Note: the PDK is modified. The flow below ran on IHP SG13G2 with a modified .lib file, in which the cells' delays, pin capacitances and power were randomly rescaled. The results are therefore not those of the original IHP SG13G2. The other PDK files (.lef, .gds, wire RC) are unchanged.

## src/rtl/b06_intr_ctrl_mc.sv

```systemverilog
// Multi-channel interrupt handshake controller: arbitrates masked request lines, steers the
// shared compare counter through CC_MUX and runs the ack handshake under a watchdog.
module b06_intr_ctrl_mc #(
    parameter int NCH     = 4,
    parameter int IDX_W   = 2,
    parameter int TMO_W   = 4,
    parameter int TIMEOUT = 12,
    parameter int CNT_W   = 8,
    parameter bit RR_MODE = 1'b0
) (
    input  logic             clock,
    input  logic             nRESET_G,
    input  logic [NCH-1:0]   EQL,
    input  logic [NCH-1:0]   MASK,
    input  logic             CONT_EQL,
    input  logic             ERR_CLR,
    output logic [IDX_W:0]   CC_MUX,
    output logic [NCH-1:0]   USCITE,
    output logic             ENABLE_COUNT,
    output logic             ACKOUT,
    output logic             ERR_FLAG,
    output logic [CNT_W-1:0] SERVICED
);
    typedef enum logic [2:0] {S_IDLE, S_ARB, S_ENIN, S_INTR, S_INTR_W, S_ABORT} state_e;

    state_e           state_q, state_d;
    logic [IDX_W-1:0] idx_q, idx_d, ptr_q, ptr_d, gnt_idx, idx_inc;
    logic [IDX_W:0]   idx_nx, cc_mux_q, cc_mux_d;
    logic [TMO_W-1:0] wd_q, wd_d;
    logic [NCH-1:0]   uscite_q, uscite_d, req;
    logic             en_q, en_d, ack_q, ack_d, err_q, err_d, wd_expired;
    logic [CNT_W-1:0] srv_q, srv_d;

    // First set bit of r at or above base, wrapping modulo NCH.
    function automatic logic [IDX_W-1:0] pick(input logic [NCH-1:0] r, input logic [IDX_W-1:0] base);
        logic [IDX_W:0] j;
        logic           found;
        pick  = '0;
        found = 1'b0;
        for (int k = 0; k < NCH; k++) begin
            j = {1'b0, base} + (IDX_W+1)'(k);
            if (j >= (IDX_W+1)'(NCH)) j = j - (IDX_W+1)'(NCH);
            if (!found && r[j[IDX_W-1:0]]) begin
                found = 1'b1;
                pick  = j[IDX_W-1:0];
            end
        end
    endfunction

    assign req        = EQL & ~MASK;
    assign wd_expired = (wd_q == TMO_W'(TIMEOUT - 1));
    assign gnt_idx    = pick(req, RR_MODE ? ptr_q : '0);
    assign idx_nx     = {1'b0, idx_q} + (IDX_W+1)'(1);
    assign idx_inc    = (idx_nx == (IDX_W+1)'(NCH)) ? '0 : idx_nx[IDX_W-1:0];

    always_ff @(posedge clock or negedge nRESET_G) begin
        if (!nRESET_G) state_q <= S_IDLE;
        else           state_q <= state_d;
    end

    always_comb begin
        state_d = state_q;
        case (state_q)
            S_IDLE:   if (|req) state_d = S_ARB;
            S_ARB:    state_d = (|req) ? S_ENIN : S_IDLE;
            S_ENIN: begin
                if (CONT_EQL)        state_d = S_INTR;
                else if (wd_expired) state_d = S_ABORT;
            end
            S_INTR:   state_d = S_INTR_W;
            // Only the granted line releases the handshake; mask is not consulted here.
            S_INTR_W: if (!EQL[idx_q]) state_d = S_IDLE;
            S_ABORT:  state_d = S_IDLE;
            default:  state_d = S_IDLE;
        endcase
    end

    // Registered outputs are computed for the state being entered.
    always_comb begin
        idx_d    = idx_q;
        ptr_d    = ptr_q;
        wd_d     = wd_q;
        cc_mux_d = cc_mux_q;
        uscite_d = '0;
        en_d     = en_q;
        ack_d    = 1'b0;
        srv_d    = srv_q;
        err_d    = ERR_CLR ? 1'b0 : err_q;
        case (state_q)
            S_ARB: begin
                if (|req) begin
                    idx_d    = gnt_idx;
                    cc_mux_d = {1'b0, gnt_idx} + (IDX_W+1)'(1);
                    en_d     = 1'b1;
                    wd_d     = '0;
                end else begin
                    cc_mux_d = '0;
                end
            end
            S_ENIN: begin
                if (CONT_EQL) begin
                    en_d     = 1'b0;
                    uscite_d = NCH'(1'b1) << idx_q;
                    ack_d    = 1'b1;
                    srv_d    = srv_q + CNT_W'(1);
                    ptr_d    = idx_inc;
                    wd_d     = '0;
                end else if (wd_expired) begin
                    en_d     = 1'b0;
                    cc_mux_d = '0;
                    err_d    = 1'b1;
                    ptr_d    = idx_inc;
                    wd_d     = '0;
                end else begin
                    wd_d = wd_q + TMO_W'(1);
                end
            end
            S_INTR_W: if (!EQL[idx_q]) cc_mux_d = '0;
            default: ;
        endcase
    end

    always_ff @(posedge clock or negedge nRESET_G) begin
        if (!nRESET_G) begin
            idx_q    <= '0;
            ptr_q    <= '0;
            wd_q     <= '0;
            cc_mux_q <= '0;
            uscite_q <= '0;
            en_q     <= 1'b0;
            ack_q    <= 1'b0;
            err_q    <= 1'b0;
            srv_q    <= '0;
        end else begin
            idx_q    <= idx_d;
            ptr_q    <= ptr_d;
            wd_q     <= wd_d;
            cc_mux_q <= cc_mux_d;
            uscite_q <= uscite_d;
            en_q     <= en_d;
            ack_q    <= ack_d;
            err_q    <= err_d;
            srv_q    <= srv_d;
        end
    end

    assign CC_MUX       = cc_mux_q;
    assign USCITE       = uscite_q;
    assign ENABLE_COUNT = en_q;
    assign ACKOUT       = ack_q;
    assign ERR_FLAG     = err_q;
    assign SERVICED     = srv_q;
endmodule
```

## config.mk

```make
export PLATFORM = ihp-sg13g2
export DESIGN_NAME = b06_intr_ctrl_mc
export DESIGN_NICKNAME = d
export VERILOG_FILES = /design/src/rtl/b06_intr_ctrl_mc.sv
export SDC_FILE = /design/constraint.sdc
export NUM_CORES = 1
export LEC_CHECK = 0
export ABC_CLOCK_PERIOD_IN_PS = 1800
export BUFFER_PORTS_ARGS = -buffer_cell sg13g2_buf_2
export CAP_MARGIN = 20
export CELL_PAD_IN_SITES_DETAIL_PLACEMENT = 0
export CELL_PAD_IN_SITES_GLOBAL_PLACEMENT = 2
export CORE_ASPECT_RATIO = 0.6
export CORE_UTILIZATION = 35
export DETAILED_ROUTE_END_ITERATION = 16
export GPL_ROUTABILITY_DRIVEN = 0
export LIB_FILES = /design/modified/sg13g2_stdcell_typ_1p20V_25C.lib
export PLACE_DENSITY_LB_ADDON = 0.25
export SLEW_MARGIN = 25
export SYNTH_ARGS = -nofsm -noshare
export SYNTH_HDL_FRONTEND = slang
export SYNTH_SLANG_ARGS = --single-unit
```

## constraint.sdc

```tcl
create_clock -name clock -period 1.8 [get_ports clock]
set_clock_uncertainty 0.15 [all_clocks]
set_input_delay 0.27 -clock clock [delete_from_list [all_inputs] [get_ports clock]]
set_output_delay 0.27 -clock clock [all_outputs]
set_load 0.02 [all_outputs]
```

## ihp-sg13g2_excerpts/config.mk

```make
# Some lines of ihp-sg13g2/config.mk
# The design's config.mk overrides what is set with ?=.
export DONT_USE_CELLS += \
sg13g2_lgcp_1 \
sg13g2_sighold \
sg13g2_slgcp_1 \
sg13g2_dfrbp_2
export IO_PLACER_V ?= Metal2
export IO_PLACER_H ?= Metal3
export MIN_ROUTING_LAYER    ?= Metal2
export MAX_ROUTING_LAYER    ?= Metal5
```

## ihp-sg13g2_excerpts/tech.lef

```lef
# Some lines of ihp-sg13g2/lef/sg13g2_tech.lef
LAYER Metal2
  TYPE ROUTING ;
  DIRECTION VERTICAL ;
  PITCH 0.48 ;
  WIDTH 0.20 ;
END Metal2
LAYER Metal3
  TYPE ROUTING ;
  DIRECTION HORIZONTAL ;
  PITCH 0.42 ;
  WIDTH 0.20 ;
END Metal3
LAYER Metal4
  TYPE ROUTING ;
  DIRECTION VERTICAL ;
  PITCH 0.48 ;
  WIDTH 0.20 ;
END Metal4
LAYER Metal5
  TYPE ROUTING ;
  DIRECTION HORIZONTAL ;
  PITCH 0.42 ;
  WIDTH 0.20 ;
END Metal5
# Some lines of ihp-sg13g2/lef/sg13g2_stdcell.lef
SITE CoreSite
  CLASS CORE ;
  SIZE 0.48 BY 3.78 ;
END CoreSite
```

## ihp-sg13g2_excerpts/setRC.tcl

```tcl
# Some lines of ihp-sg13g2/setRC.tcl
# Resistance in kohm and capacitance in pF, per um of wire. Final timing uses extracted values instead.
set_layer_rc -layer Metal2 -resistance 2.53519E-03 -capacitance 1.69121E-04
set_layer_rc -layer Metal3 -resistance 1.54329E-03 -capacitance 1.82832E-04
set_layer_rc -layer Metal4 -resistance 6.31424E-04 -capacitance 1.66454E-04
set_layer_rc -layer Metal5 -resistance 6.84051E-04 -capacitance 8.57431E-05
set_wire_rc -signal -resistance 2.07259E-03 -capacitance 1.73072E-04
set_wire_rc -clock -resistance 2.48603E-03 -capacitance 1.44812E-04
```

## ihp-sg13g2_excerpts/modified/cells.lib

```liberty
/* modified .lib: these are not the original PDK's values */
/* Excerpt of the modified library that the flow read. Cells: for some kinds of gate, the type with
   the most instances after synthesis (run 1). It also covers part of the worst setup path after
   layout (run 1). Delay tables are given for some arcs of that path, cut to the rows and columns
   near its slews and loads. Of an arc's conditions, only those that set its delay on the path are
   kept. The other tables are samples, cut to their first index points. Other cells, attributes and
   tables are omitted. */
/* /design/modified/sg13g2_stdcell_typ_1p20V_25C.lib (modified) */
library (sg13g2_stdcell_typ_1p20V_25C) {
  delay_model : table_lookup;
  capacitive_load_unit (1,pf);
  leakage_power_unit : "1pW";
  time_unit : "1ns";
  voltage_unit : "1V";
  input_threshold_pct_fall : 50;
  input_threshold_pct_rise : 50;
  nom_voltage : 1.2;
  output_threshold_pct_fall : 50;
  output_threshold_pct_rise : 50;
  slew_lower_threshold_pct_fall : 20;
  slew_lower_threshold_pct_rise : 20;
  slew_upper_threshold_pct_fall : 80;
  slew_upper_threshold_pct_rise : 80;
  power_lut_template (POWER_7x7ds1) {
    variable_1 : input_transition_time;
    variable_2 : total_output_net_capacitance;
  }
  lu_table_template (TIMING_DELAY_7x7ds1) {
    variable_1 : input_net_transition;
    variable_2 : total_output_net_capacitance;
  }
  power_lut_template (passive_POWER_7x1ds1) {
    variable_1 : input_transition_time;
  }
  cell (sg13g2_a22oi_1) {
    area : 10.8486;
    cell_leakage_power : 281.896;
    pin (Y) {
      direction : "output";
      function : "!((A1*A2)+(B1*B2))";
      max_capacitance : 0.3;
      timing () {
        related_pin : "A1";
        timing_sense : negative_unate;
        timing_type : combinational;
        cell_rise (TIMING_DELAY_7x7ds1) {
          index_1 ("0.0186, 0.0966, 0.174");
          index_2 ("0.001, 0.0234, 0.039");
          values ( \
            "0.0713794, 0.244926, 0.363978", \
            "0.108277, 0.28889, 0.408434", \
            "0.130219, 0.325484, 0.446098" \
          );
        }
      }
    }
    pin (A1) {
      direction : "input";
      capacitance : 0.00319672;
    }
    pin (A2) {
      direction : "input";
      capacitance : 0.00318856;
    }
    pin (B1) {
      direction : "input";
      capacitance : 0.00312901;
    }
    pin (B2) {
      direction : "input";
      capacitance : 0.00310585;
    }
  }
  cell (sg13g2_and2_1) {
    area : 9.072;
    cell_leakage_power : 265.587;
    pin (X) {
      direction : "output";
      function : "(A*B)";
      max_capacitance : 0.3;
      timing () {
        related_pin : "A";
        timing_sense : positive_unate;
        timing_type : combinational;
        cell_rise (TIMING_DELAY_7x7ds1) {
          index_1 ("0.0186, 0.0966, 0.174");
          index_2 ("0.001, 0.0234");
          values ( \
            "0.0855238, 0.174256", \
            "0.127048, 0.217036", \
            "0.154298, 0.245352" \
          );
        }
      }
    }
    pin (A) {
      direction : "input";
      capacitance : 0.00289852;
    }
    pin (B) {
      direction : "input";
      capacitance : 0.00289118;
    }
  }
  cell (sg13g2_dfrbpq_1) {
    area : 48.9888;
    cell_leakage_power : 689.197;
    pin (Q) {
      direction : "output";
      function : "IQ";
      max_capacitance : 0.3;
      timing () {
        related_pin : "CLK";
        timing_sense : non_unate;
        timing_type : rising_edge;
        cell_rise (TIMING_DELAY_7x7ds1) {
          index_1 ("0.0186, 0.0966");
          index_2 ("0.001, 0.0234");
          values ( \
            "0.153186, 0.217125", \
            "0.190005, 0.254508" \
          );
        }
      }
    }
    pin (CLK) {
      direction : "input";
      capacitance : 0.00296356;
      internal_power () {
        rise_power (passive_POWER_7x1ds1) {
          index_1 ("0.0186, 0.0966, 0.174");
          values ( \
            "0.0112677, 0.0108737, 0.0109006" \
          );
        }
      }
    }
    pin (D) {
      direction : "input";
      capacitance : 0.00151899;
    }
    pin (RESET_B) {
      direction : "input";
      capacitance : 0.00544273;
    }
    ff (IQ,IQN) {
      clear : "RESET_B'";
      clocked_on : "CLK";
      next_state : "D";
    }
  }
  cell (sg13g2_inv_1) {
    area : 5.4432;
    cell_leakage_power : 74.9738;
    pin (Y) {
      direction : "output";
      function : "!(A)";
      max_capacitance : 0.3;
      timing () {
        related_pin : "A";
        timing_sense : negative_unate;
        timing_type : combinational;
        cell_rise (TIMING_DELAY_7x7ds1) {
          index_1 ("0.174, 0.3294");
          index_2 ("0.0234, 0.039");
          values ( \
            "0.202898, 0.266159", \
            "0.26849, 0.348282" \
          );
        }
      }
    }
    pin (A) {
      direction : "input";
      capacitance : 0.00432985;
    }
  }
  cell (sg13g2_mux2_1) {
    area : 18.144;
    cell_leakage_power : 293.143;
    pin (X) {
      direction : "output";
      function : "(!S*A0)+(S*A1)";
      max_capacitance : 0.3;
      timing () {
        related_pin : "A0";
        timing_sense : positive_unate;
        timing_type : combinational;
        cell_rise (TIMING_DELAY_7x7ds1) {
          index_1 ("0.0186, 0.0966, 0.174");
          index_2 ("0.001, 0.0234");
          values ( \
            "0.0839835, 0.159055", \
            "0.121735, 0.19716", \
            "0.147425, 0.2238" \
          );
        }
      }
    }
    pin (A0) {
      direction : "input";
      capacitance : 0.00314202;
    }
    pin (A1) {
      direction : "input";
      capacitance : 0.00325961;
    }
    pin (S) {
      direction : "input";
      capacitance : 0.00570685;
    }
  }
  cell (sg13g2_nand2b_1) {
    area : 9.072;
    cell_leakage_power : 266.239;
    pin (Y) {
      direction : "output";
      function : "!(!A_N*B)";
      max_capacitance : 0.3;
      internal_power () {
        related_pin : "B";
        rise_power (POWER_7x7ds1) {
          index_1 ("0.0186, 0.0966");
          index_2 ("0.001, 0.0234");
          values ( \
            "0.00222042, 0.00238683", \
            "0.00206318, 0.00224347" \
          );
        }
      }
    }
    pin (A_N) {
      direction : "input";
      capacitance : 0.00286999;
    }
    pin (B) {
      direction : "input";
      capacitance : 0.00387247;
    }
  }
  cell (sg13g2_nand3_1) {
    area : 9.072;
    pin (Y) {
      direction : "output";
      function : "!(A*B*C)";
      max_capacitance : 0.3;
      timing () {
        related_pin : "C";
        timing_sense : negative_unate;
        timing_type : combinational;
        cell_fall (TIMING_DELAY_7x7ds1) {
          index_1 ("0.0186, 0.0966, 0.174, 0.3294");
          index_2 ("0.001, 0.0234");
          values ( \
            "0.0617232, 0.207914", \
            "0.0895243, 0.241664", \
            "0.10788, 0.270198", \
            "0.133109, 0.319063" \
          );
        }
      }
    }
    pin (A) {
      direction : "input";
      capacitance : 0.00368611;
    }
    pin (B) {
      direction : "input";
      capacitance : 0.00385215;
    }
    pin (C) {
      direction : "input";
      capacitance : 0.00381334;
    }
  }
  cell (sg13g2_nand4_1) {
    area : 10.8864;
    pin (Y) {
      direction : "output";
      function : "!(A*B*C*D)";
      max_capacitance : 0.3;
      timing () {
        related_pin : "D";
        timing_sense : negative_unate;
        timing_type : combinational;
        cell_fall (TIMING_DELAY_7x7ds1) {
          index_1 ("0.0966, 0.174");
          index_2 ("0.001, 0.0234");
          values ( \
            "0.117498, 0.313184", \
            "0.13662, 0.338511" \
          );
        }
      }
    }
    pin (A) {
      direction : "input";
      capacitance : 0.00367492;
    }
    pin (B) {
      direction : "input";
      capacitance : 0.00385324;
    }
    pin (C) {
      direction : "input";
      capacitance : 0.00387721;
    }
    pin (D) {
      direction : "input";
      capacitance : 0.00383916;
    }
  }
  cell (sg13g2_nor2_1) {
    area : 7.2576;
    cell_leakage_power : 115.264;
    pin (Y) {
      direction : "output";
      function : "!(A+B)";
      max_capacitance : 0.3;
    }
    pin (A) {
      direction : "input";
      capacitance : 0.00310149;
    }
    pin (B) {
      direction : "input";
      capacitance : 0.00297744;
    }
  }
  cell (sg13g2_nor2b_1) {
    area : 9.072;
    pin (Y) {
      direction : "output";
      function : "!(A+!B_N)";
      max_capacitance : 0.3;
      timing () {
        related_pin : "B_N";
        timing_sense : positive_unate;
        timing_type : combinational;
        cell_rise (TIMING_DELAY_7x7ds1) {
          index_1 ("0.0186, 0.0966, 0.174");
          index_2 ("0.001, 0.0234, 0.039");
          values ( \
            "0.09202, 0.260095, 0.375032", \
            "0.134949, 0.303341, 0.418632", \
            "0.162546, 0.331169, 0.446418" \
          );
        }
      }
    }
    pin (A) {
      direction : "input";
      capacitance : 0.00298195;
    }
    pin (B_N) {
      direction : "input";
      capacitance : 0.00231125;
    }
  }
  cell (sg13g2_o21ai_1) {
    area : 9.072;
    cell_leakage_power : 254.546;
    pin (Y) {
      direction : "output";
      function : "!((A1+A2)*B1)";
      max_capacitance : 0.3;
      timing () {
        related_pin : "A1";
        timing_sense : negative_unate;
        timing_type : combinational;
        cell_rise (TIMING_DELAY_7x7ds1) {
          index_1 ("0.0186, 0.0966");
          index_2 ("0.001, 0.0234");
          values ( \
            "0.0601573, 0.201264", \
            "0.0858135, 0.230429" \
          );
        }
      }
    }
    pin (A1) {
      direction : "input";
      capacitance : 0.00377614;
    }
    pin (A2) {
      direction : "input";
      capacitance : 0.00374147;
    }
    pin (B1) {
      direction : "input";
      capacitance : 0.00359479;
    }
  }
  cell (sg13g2_or2_2) {
    area : 10.8864;
    cell_leakage_power : 193.337;
    pin (X) {
      direction : "output";
      function : "(A+B)";
      max_capacitance : 0.6;
      timing () {
        related_pin : "A";
        timing_sense : positive_unate;
        timing_type : combinational;
        cell_rise (TIMING_DELAY_7x7ds1) {
          index_1 ("0.0186, 0.0966, 0.174");
          index_2 ("0.001, 0.0468");
          values ( \
            "0.061917, 0.128514", \
            "0.100553, 0.167865", \
            "0.126947, 0.196251" \
          );
        }
      }
    }
    pin (A) {
      direction : "input";
      capacitance : 0.00279994;
    }
    pin (B) {
      direction : "input";
      capacitance : 0.00260334;
    }
  }
  cell (sg13g2_xnor2_1) {
    area : 14.5152;
    cell_leakage_power : 319.418;
    pin (Y) {
      direction : "output";
      function : "!(A^B)";
      max_capacitance : 0.3;
      timing () {
        related_pin : "B";
        timing_sense : positive_unate;
        timing_type : combinational;
        when : "A";
        cell_fall (TIMING_DELAY_7x7ds1) {
          index_1 ("0.0966, 0.174");
          index_2 ("0.001, 0.0234");
          values ( \
            "0.1497, 0.284574", \
            "0.179637, 0.316178" \
          );
        }
      }
      internal_power () {
        related_pin : "B";
        rise_power (POWER_7x7ds1) {
          index_1 ("0.0186, 0.0966, 0.174");
          index_2 ("0.001, 0.0234, 0.039");
          values ( \
            "0.00692055, 0.00689179, 0.00673478", \
            "0.0066272, 0.00676435, 0.00673102", \
            "0.00663205, 0.00677648, 0.00672864" \
          );
        }
      }
    }
    pin (A) {
      direction : "input";
      capacitance : 0.00635262;
    }
    pin (B) {
      direction : "input";
      capacitance : 0.00574979;
    }
  }
}
```

(results with the modified .lib)
* Cells and area after synthesis (run 1), for the excerpt's cell types
** Cells by type
- dfrbpq_1 :: number 27, area 1322.7 um^2
- nand2b_1 :: number 12, area 108.9 um^2
- inv_1 :: number 11, area 59.9 um^2
- nor2_1 :: number 10, area 72.6 um^2
- xnor2_1 :: number 7, area 101.6 um^2
- o21ai_1 :: number 7, area 63.5 um^2
- mux2_1 :: number 5, area 90.7 um^2
- a22oi_1 :: number 5, area 54.2 um^2
- nand4_1 :: number 4, area 43.5 um^2
- nand3_1 :: number 4, area 36.3 um^2
- nor2b_1 :: number 4, area 36.3 um^2
- and2_1 :: number 2, area 18.1 um^2
- or2_2 :: number 1, area 10.9 um^2
- other types (9) :: number 31, area 284.9 um^2
- all cells :: number 130, area 2304.1 um^2

* Cell delays on the worst setup path of the routed design (run 1)
With extracted wires. A load is pins plus wire; the timer also models wire resistance, so a delay can differ from the table's value at that load.
** Launch
- Path type :: register to register
- Launch clock arrival :: 0.1907 ns
** Arc by arc
- dfrbpq_1 :: timing arc CLK->Q, transitions rise->rise, wire delay to the input 0.0000 ns, input transition 0.0492 ns, fanout 6, output load 0.0218 pF, arc delay 0.2272 ns
- nor2b_1 :: timing arc B_N->Y, transitions rise->rise, wire delay to the input 0.0001 ns, input transition 0.0937 ns, fanout 3, output load 0.0135 pF, arc delay 0.2269 ns
- nand3_1 :: timing arc C->Y, transitions rise->fall, wire delay to the input 0.0001 ns, input transition 0.1664 ns, fanout 3, output load 0.0196 pF, arc delay 0.2402 ns
- inv_1 :: timing arc A->Y, transitions fall->rise, wire delay to the input 0.0004 ns, input transition 0.2062 ns, fanout 5, output load 0.0235 pF, arc delay 0.2169 ns
- nand4_1 :: timing arc D->Y, transitions rise->fall, wire delay to the input 0.0002 ns, input transition 0.1677 ns, fanout 1, output load 0.0078 pF, arc delay 0.1965 ns
- xnor2_1 :: timing arc B->Y, transitions fall->fall, wire delay to the input 0.0001 ns, input transition 0.1410 ns, fanout 1, output load 0.0021 pF, arc delay 0.1733 ns
** At the end point
- Data arrival time :: 1.4725 ns
- Data required time :: 1.7198 ns
- Slack :: 0.2473 ns

(results with the modified .lib)
==> results of run 1 <==
## worst max-delay path by stage
stage	startpoint	endpoint	depth (start not counted)
floorplan	state_q[1]$_DFFE_PN0P_	SERVICED[7]$_DFFE_PN0P_	5
global placement	state_q[1]$_DFFE_PN0P_	SERVICED[3]$_DFFE_PN0P_	5
detailed placement	state_q[1]$_DFFE_PN0P_	SERVICED[3]$_DFFE_PN0P_	5
CTS	state_q[1]$_DFFE_PN0P_	SERVICED[3]$_DFFE_PN0P_	5
global route	state_q[1]$_DFFE_PN0P_	SERVICED[3]$_DFFE_PN0P_	5
finish	state_q[1]$_DFFE_PN0P_	SERVICED[3]$_DFFE_PN0P_	5
## kinds of logic after synthesis
| logic type | count (synthesis) | synth area share, % |
|---|---|---|
| AOI/OAI and AO/OA | 19 | 8.18 |
| xor gates and xnor gates | 8 | 5.04 |
| buffers and inverters | 11 | 2.60 |
| DFF | 27 | 57.4 |
| muxes | 5 | 3.94 |
| and+or+nand+nor | 60 | 22.8 |
## layer usage
metal	up-vias	global-route usage (%)	wire length [um]
Metal3	6	7.93	2070
Metal4	0	0	17
Metal2	442	9.54	2040
Metal5	-	0	0
Metal1	543	-	-
## power by group through the flow
stage               clock (mW)  combinational [mW]  sequential [mW]
floorplan                    0               0.274             1.26
global placement             0               0.487             1.24
detailed placement           0               0.472             1.24
CTS                      0.227               0.478             1.23
global route             0.250               0.523             1.25
finish                   0.215               0.472             1.22
## cells in the mapped netlist
library cell,instances
nor2_2,1
or2_1,1
a21o_1,2
a21oi_1,5
nor2b_1,4
nor3_1,6
nand3b_1,1
dfrbpq_1,27
nand2b_1,12
nand3_1,4
a22oi_1,5
mux2_1,5
and2_1,2
nor4_1,3
nand2_1,11
xor2_1,1
or2_2,1
nor2_1,10
nand4_1,4
xnor2_1,7
o21ai_1,7
inv_1,11
## sequential cells by signal, indices dropped and copies added (netlist names)
name          count
SERVICED          8
USCITE            4
wd_q              4
CC_MUX            3
state_q           3
idx_q             2
ACKOUT            1
ENABLE_COUNT      1
ERR_FLAG          1
## through the flow
stage                     hold WS [ps]  instances
after floorplan                    138        130
after global placement             143        164
after detailed placement           149        164
after CTS                         55.5        170
after global routing              49.2        170
final                             65.0        170
## layout make-up
| cell class | count | share of cell area (%) |
|---|---|---|
| clock buffer | 6 | 2.97 |
| inverter | 11 | 2.23 |
| multi-input combinational | 92 | 34.3 |
| sequential | 27 | 49.3 |
| timing repair buffer | 34 | 11.2 |
## critical path: cells and delay by family, from the launching register on
family                 cells  cell delay (ps)
XOR/XNOR                   1              170
buffers and inverters      1              220
flip-flops                 1              230
AND/OR/NAND/NOR            3              670
==> metrics.txt, run 1 <==
pre-CTS setup slack 243 ps; commonest non-fill, non-tap cells in the layout buf_2, dfrbpq_1, nand2b_1; nets 183; status finished clean; fin worst setup slack 247 ps; Rows 16; IO buf count 29; total CTS buffers 5; register share of total power 64.1%; Clk network pwr share 11.2%; Clk Latency, worst-skew pair 190 ps; Max Fclk 644 MHz; top cells by area, synth dfrbpq_1, nand2b_1, xnor2_1, mux2_1, nand2_1; Cell Area, Placed 2600 um2; Final setup viols 0; I/O pin total 30; Startpoint Class flop; DR vias/cell 5.83; max_cap viols 0; Worst R2R Path Depth 5; post-CTS setup buffers 0; synth warn 1; crit share post-route 86.3%; flip-flop and latch area 1320 um2; Pins Over Slew Limit 0; Synth area leader dfrbpq_1; tap cells 0; Synth Instances 130; CTS root buffer buf_4; switching power 0.544 mW; top-area cell type share of the netlist area 57.4%; worst hold path type input port to flop; Cell variety after synth 22; WL final 4.14 mm; crit end category flop; cell area power density 712 nW/um2; sequential fraction of the synthesis area 57.4%; Routed wire per std cell 24.3 um; full die area 13700 um2; slowest stage delay, CP 240 ps; switching share of power 28.5%; Critical Path, Cell by Cell nor2b_1 > nand3_1 > inv_1 > nand4_1 > xnor2_1; largest net degree at the start of global routing 9; # diodes 0; CORE AREA 6300 um2; DP HPWL 3.28 mm; DR iter-0 viols 48; post-synthesis register bit count 27; DRC errors left 0; # H-tree levels 2; Die W 140 um; vias in the first global route 1087; hold path depth 2; ANT nets after route 0; Starting Density 36.6%; share of layout cells above drive strength 1 21.2%; multi-input logic area 922 um2; Fin. Hold Viols 0; commonest non-fill, non-tap cell in the layout buf_2; Data required, critical path 1720 ps; GRT Total Usage 4.32%; max-fanout violation count 0; post_cts resized 0; HP Start ERR_CLR; Post-Syn Nets 142; clock period minus worst slack 1550 ps; Pint 1.37 mW; cell area after layout 2680 um2; first-pass GRT wire length 6.43 mm; Post-Syn Area 2300 um2; antenna violations before repair 0; vias 991; CTS Hold Bufs 0; CTS tree built; clock-pin slew on the worst setup and hold paths 50 ps; GR Overflow Total 0; worst reg2reg path endpoint SERVICED[3]$_DFFE_PN0P_; setup total negative slack 0 ps; Avg Cell Area, Syn 17.7 um2; CP arrival 1470 ps; Filler cells 404; drt pass-1 iters 4; Worst Max-Slew Pin Slew 371 ps; Crit Path Max Fanout 6; kind of critical path flop to flop; RSZ-0062 raised after global routing false; deepest clock path buffer count 2; CP max stage cell nand3_1; IR Drop Worst-Case VDD 6140 uV; Overall Power 1.91 mW; RR Startpoint state_q[1]$_DFFE_PN0P_; Die Y 97.9 um; R2R setup slack 250 ps; area delta synth->final 16.5%; post-layout util 42.6%; CTS Sinks 27; Worst slew margin 85.2%; Hold EP ERR_FLAG$_DFF_PN0_; cell leakage power 428 nW; Gate power share 24.7%
Note: power is estimated with default switching activity, not from simulation.
==> run 2, diff against run 1 <==
- GPL_TIMING_DRIVEN: default -> 0
(results with the modified .lib)
==> run 2 against run 1 <==
Global-route usage about the same. Design area increased by 0.54%. Sequential power about the same. Worst hold slack about the same. Clock power about the same. Total power about the same. Combinational power about the same. Count of clock-buffer cells in the layout unchanged. Largest power group unchanged.
==> metrics.txt, run 2 (same netlist as run 1, synthesis figures left out) <==
status finished clean (unchanged); IR Drop Worst-Case VDD 17400 uV (was 6140 uV); Routed wire per std cell 23.8 um (was 24.3 um); pre-CTS setup slack 78.1 ps (was 243 ps); CP arrival 1440 ps (was 1470 ps); crit share post-route 84.5% (was 86.3%); placed cell count 163 (was 164); switching power 0.540 mW (was 0.544 mW); CTS tree built (unchanged); slowest stage delay, CP 240 ps (about the same); cell leakage power 429 nW (was 428 nW); commonest non-fill, non-tap cells in the layout buf_2, dfrbpq_1, nand2b_1 (unchanged); ANT nets after route 0 (unchanged); Startpoint Class flop (unchanged); Metal4 wire len 15 um (was 17 um); nets 184 (was 183); CTS Sinks 27 (unchanged); RSZ-0062 raised after global routing false (unchanged); Die W 140 um (unchanged); first-pass GRT wire length 6.54 mm (was 6.43 mm); crit end category flop (unchanged); Gate power share 24.6% (was 24.7%); # H-tree levels 2 (unchanged); Crit Path Max Fanout 6 (unchanged); worst hold path type input port to flop (unchanged); DR vias/cell 5.80 (was 5.83); DRC errors left 0 (unchanged); vias 991 (unchanged); DP HPWL 3.25 mm (was 3.28 mm); vias in the first global route 1112 (was 1087); fin worst setup slack 280 ps (was 247 ps); total CTS buffers 5 (unchanged); Data required, critical path 1720 ps (about the same); GR Overflow Total 0 (unchanged); Die Y 97.9 um (unchanged); CTS root buffer buf_4 (unchanged); Rows 16 (unchanged); Clk Latency, worst-skew pair 190 ps (about the same); WL final 4.07 mm (was 4.14 mm); Pins Over Slew Limit 0 (unchanged); I/O pin total 30 (unchanged); max reg flops 8 (unchanged); commonest non-fill, non-tap cell in the layout buf_2 (unchanged); setup total negative slack 0 ps (unchanged); kind of critical path flop to flop (unchanged); tap cells 0 (unchanged); share of layout cells above drive strength 1 21.6% (was 21.2%); IO buf count 29 (unchanged); drt pass-1 iters 4 (unchanged); Clk network pwr share 11.3% (was 11.2%); Fin. Hold Viols 0 (unchanged); full die area 13700 um2 (unchanged); Pint 1.37 mW (about the same); CORE AREA 6300 um2 (unchanged); switching share of power 28.3% (was 28.5%); Worst slew margin 84.6% (was 85.2%); DR iter-0 viols 29 (was 48); area delta synth->final 17.1% (was 16.5%); non-filler instance count after layout 171 (was 170); Max Fclk 658 MHz (was 644 MHz); Critical Path, Cell by Cell nor2b_1 > nand3_1 > buf_4 > nor2_2 > nand4_1 > xnor2_1 (was nor2b_1 > nand3_1 > inv_1 > nand4_1 > xnor2_1); antenna violations before repair 0 (unchanged); DR WL Metal3 2.00 mm (was 2.07 mm); deepest clock path buffer count 2 (unchanged); max_cap viols 0 (unchanged); CTS Hold Bufs 0 (unchanged); max-fanout violation count 0 (unchanged); Cell Area, Placed 2600 um2 (about the same); Starting Density 36.6% (unchanged); routed length on Metal2 2.05 mm (was 2.04 mm); Final setup viols 0 (unchanged); CP max stage cell dfrbpq_1 (was nand3_1); cell area after layout 2700 um2 (was 2680 um2); clock-pin slew on the worst setup and hold paths 50 ps (about the same); GRT Total Usage 4.31% (was 4.32%); Worst Max-Slew Pin Slew 385 ps (was 371 ps); register share of total power 64.0% (was 64.1%); clock period minus worst slack 1520 ps (was 1550 ps); cell area power density 708 nW/um2 (was 712 nW/um2); largest net degree at the start of global routing 9 (unchanged); # diodes 0 (unchanged)
[run 2: cell count changes in the layout (fill, tap and decap cells not counted), sizes merged]
| cell | before | now |
|---|---|---|
| buf | 40 | 41 |
[run 2: layer usage]
layer	track usage [%]	part of all wire [%]
Metal3	7.95	49
Metal5	0	0
Metal4	0	0.37
Metal2	9.46	50
[run 2: what timing repair did]
item | 4_1_cts | 5_1_grt
endpoints found under the setup margin | 0 | 2
gates resized for setup | 0 | 0
setup buffers | 0 | 2
[run 2: stage by stage]
step           hold slack, ps  power, mW  utilization (%)
2_1_floorplan             138       1.53                -
3_3_place_gp              139       1.70             40.8
3_5_place_dp              142       1.70             41.2
4_1_cts                  56.2       1.92             42.5
5_1_grt                  52.4       2.02             42.8
6_report                 65.3       1.91             42.8
[run 2: path summary, 6_finish.rpt]
check / slack [ps] / depth (start not counted) / start / to
max: 280 / 6 / state_q[1]$_DFFE_PN0P_ / SERVICED[7]$_DFFE_PN0P_
max in group asynchronous: 860 / 3 / nRESET_G / USCITE[0]$_DFF_PN0_
min: 70 / 2 / ERR_CLR / ERR_FLAG$_DFF_PN0_
min in group asynchronous: 250 / 2 / nRESET_G / wd_q[0]$_DFFE_PN0P_
min reg2reg: 160 / 2 / CC_MUX[2]$_DFFE_PN0P_ / CC_MUX[2]$_DFFE_PN0P_
max reg2reg: 280 / 6 / state_q[1]$_DFFE_PN0P_ / SERVICED[7]$_DFFE_PN0P_
[run 2: power by group through the flow]
stage	clock (mW)	sequential (mW)	combinational, mW
CTS	0.223	1.22	0.471
finish	0.216	1.22	0.470
global route	0.243	1.24	0.529
floorplan	0	1.26	0.274
detailed placement	0	1.24	0.467
global placement	0	1.23	0.467
[run 2: layout make-up]
type | instances | area (um2)
multi-input combinational | 92 | 922
sequential | 27 | 1320
inverter | 11 | 59.9
fill | 400 | 3600
timing repair buffer | 35 | 314
clock buffer | 6 | 79.8
[run 2: worst max-delay path: cells and delay by family (launching register included)]
family | cells | cell delay, ps
XOR/XNOR | 1 | 170
buffers and inverters | 1 | 120
flip-flops | 1 | 240
AND/OR/NAND/NOR | 4 | 720
==> run 3, diff against run 2 <==
- ABC_CLOCK_PERIOD_IN_PS: 1800 -> 1300
- CORE_UTILIZATION: 35 -> 32
- clock period: 1.8 -> 1.3 ns (I/O delays scaled with it)
(results with the modified .lib)
==> run 3 against run 2 <==
The run now ends with setup timing unresolved. Sequential share of layout area is 3.4 points lower. Fmax is 16% higher. Worst hold slack better by 92 ps. Non-clock buffer count is 16 higher. Critical path depth is 1 higher. Register-to-register slack worse by 300 ps. Cell count is 11% higher. Count of clock-buffer cells in the layout is 2 higher. Critical path type unchanged. Critical endpoint is now SERVICED[6]$_DFFE_PN0P_. Largest power group unchanged. Highest routed layer unchanged.
==> metrics.txt, run 3 (same netlist as run 1, synthesis figures left out) <==
status finished, violations left (was finished clean); failing checks setup timing; ANT nets after route 0 (unchanged); Crit Path Max Fanout 4 (was 6); max_cap viols 0 (unchanged); full die area 14600 um2 (was 13700 um2); Max Fclk 760 MHz (was 658 MHz); post-layout util 41.6% (was 42.8%); IR Drop Worst-Case VDD 6520 uV (was 17400 uV); Worst Max-Slew Pin Slew 259 ps (was 385 ps); max-fanout violation count 0 (unchanged); tap cells 0 (unchanged); cell leakage power 486 nW (was 429 nW); slowest stage delay, CP 210 ps (was 240 ps); # diodes 0 (unchanged); CTS root buffer buf_4 (unchanged); CP max stage cell dfrbpq_2 (was dfrbpq_1); RSZ-0062 raised after global routing true (was false); vias in the first global route 1132 (was 1112); WL final 4.57 mm (was 4.07 mm); cell area power density 969 nW/um2 (was 708 nW/um2); Rows 17 (was 16); Worst slew margin 89.7% (was 84.6%); crit share post-route 101% (was 84.5%); CP arrival 1240 ps (was 1440 ps); cell area after layout 2910 um2 (was 2700 um2); DP HPWL 3.38 mm (was 3.25 mm); Routed wire per std cell 24.2 um (was 23.8 um); non-filler instance count after layout 189 (was 171); fin worst setup slack -16.1 ps (was 280 ps); clock-pin slew on the worst setup and hold paths 60 ps (was 50 ps); antenna violations before repair 0 (unchanged); clock period minus worst slack 1320 ps (was 1520 ps); DR vias/cell 5.71 (was 5.80); Final setup viols 1 (was 0); Clk Latency, worst-skew pair 200 ps (was 190 ps); max reg flops 8 (unchanged); deepest clock path buffer count 2 (unchanged); Critical Path, Cell by Cell nor2b_2 > nand3_1 > buf_2 > nor2_2 > buf_2 > nand3_1 > xnor2_1 (was nor2b_1 > nand3_1 > buf_4 > nor2_2 > nand4_1 > xnor2_1); pre-CTS setup slack -341 ps (was 78.1 ps); first-pass GRT wire length 7.16 mm (was 6.54 mm); Die W 145 um (was 140 um); share of layout cells above drive strength 1 27.0% (was 21.6%); total CTS buffers 5 (unchanged); # H-tree levels 2 (unchanged); flip-flop and latch area 1330 um2 (was 1320 um2); area delta synth->final 26.4% (was 17.1%); CTS tree built (unchanged); Die Y 101 um (was 97.9 um); Startpoint Class flop (unchanged); kind of critical path flop to flop (unchanged); placed cell count 163 (unchanged); Fin. Hold Viols 0 (unchanged); GR Overflow Total 0 (unchanged); Pins Over Slew Limit 0 (unchanged); drt pass-1 iters 4 (unchanged); CORE AREA 7000 um2 (was 6300 um2); crit end category flop (unchanged); CTS Sinks 27 (unchanged); GRT Total Usage 4.44% (was 4.31%); IO buf count 29 (unchanged); worst hold path type flop to flop (was input port to flop); DRC errors left 0 (unchanged); Cell Area, Placed 2600 um2 (about the same); multi-input logic area 963 um2 (was 922 um2); Filler cells 454 (was 400); I/O pin total 30 (unchanged); Data required, critical path 1230 ps (was 1720 ps); commonest non-fill, non-tap cells in the layout buf_2, dfrbpq_1, buf_1 (was buf_2, dfrbpq_1, nand2b_1); commonest non-fill, non-tap cell in the layout buf_2 (unchanged); largest net degree at the start of global routing 9 (unchanged); DR iter-0 viols 54 (was 29); vias 1080 (was 991); nets 200 (was 184); Starting Density 32.9% (was 36.6%)
==> run 3: changes by cell type in the layout (fill, tap and decap cells not counted), moves of 2 or more <==
cell,delta
nor2_2,+2
inv_1,-2
nor4_1,-2
buf_1,+15
dfrbpq_2,+3
buf_2,+2
nor4_2,+2
nor2_1,-2
dfrbpq_1,-3
==> run 3: what timing repair did <==
action / 4_1_cts / 5_1_grt
setup buffers: 9 / 8
hold buffers: 1 / 0
pin swaps: 6 / 9
setup endpoints to repair: 20 / 14
hold endpoints to repair: 1 / 0
resized for setup: 9 / 4
==> run 3: critical path: cells and delay by family (launching register included) <==
| family | cells | cell delay [ps] |
|---|---|---|
| DFF | 1 | 210 |
| xor gates and xnor gates | 1 | 170 |
| and+or+nand+nor | 4 | 440 |
| buffers and inverters | 2 | 230 |
==> run 3: cell type report <==
cell class,count,area share (%)
Sequential cell,27,45.6
Inverter,11,2.55
Timing Repair Buffer,51,15.5
Multi-Input combinational cell,92,33.1
Clock buffer,8,3.24
==> run 3: path summary, 6_finish.rpt <==
path | startpoint | to | slack [ps] | cells past startpoint
max in group asynchronous | nRESET_G | SERVICED[1]$_DFFE_PN0P_ | 240 | 4
worst max register to register | state_q[1]$_DFFE_PN0P_ | SERVICED[6]$_DFFE_PN0P_ | -20 | 7
worst min-delay path | ERR_FLAG$_DFF_PN0_ | ERR_FLAG$_DFF_PN0_ | 160 | 2
worst min register to register | ERR_FLAG$_DFF_PN0_ | ERR_FLAG$_DFF_PN0_ | 160 | 2
min in group asynchronous | nRESET_G | ERR_FLAG$_DFF_PN0_ | 290 | 2
worst max-delay path | state_q[1]$_DFFE_PN0P_ | SERVICED[6]$_DFFE_PN0P_ | -20 | 7
==> run 3: metal layers <==
layer | global-route usage, % | wire length, um
Metal5 | 0 | 0
Metal4 | 0 | 83
Metal3 | 7.23 | 2120
Metal2 | 11.2 | 2360
==> run 3: report_power, final <==
part	switching, mW	internal (mW)
combinational	0.443	0.334
sequential	0.195	1.51
clock	0.208	0.130
==> run 3: stage by stage <==
step / hold WS [ps] / TNS [ps] / total power, mW
after floorplan: 121 / -140 / 2.13
final: 157 / -16.1 / 2.82
after global routing: 171 / -1010 / 2.98
after CTS: 160 / -9.47 / 2.78
after global placement: 141 / -3430 / 2.36
after detailed placement: 145 / -2650 / 2.38
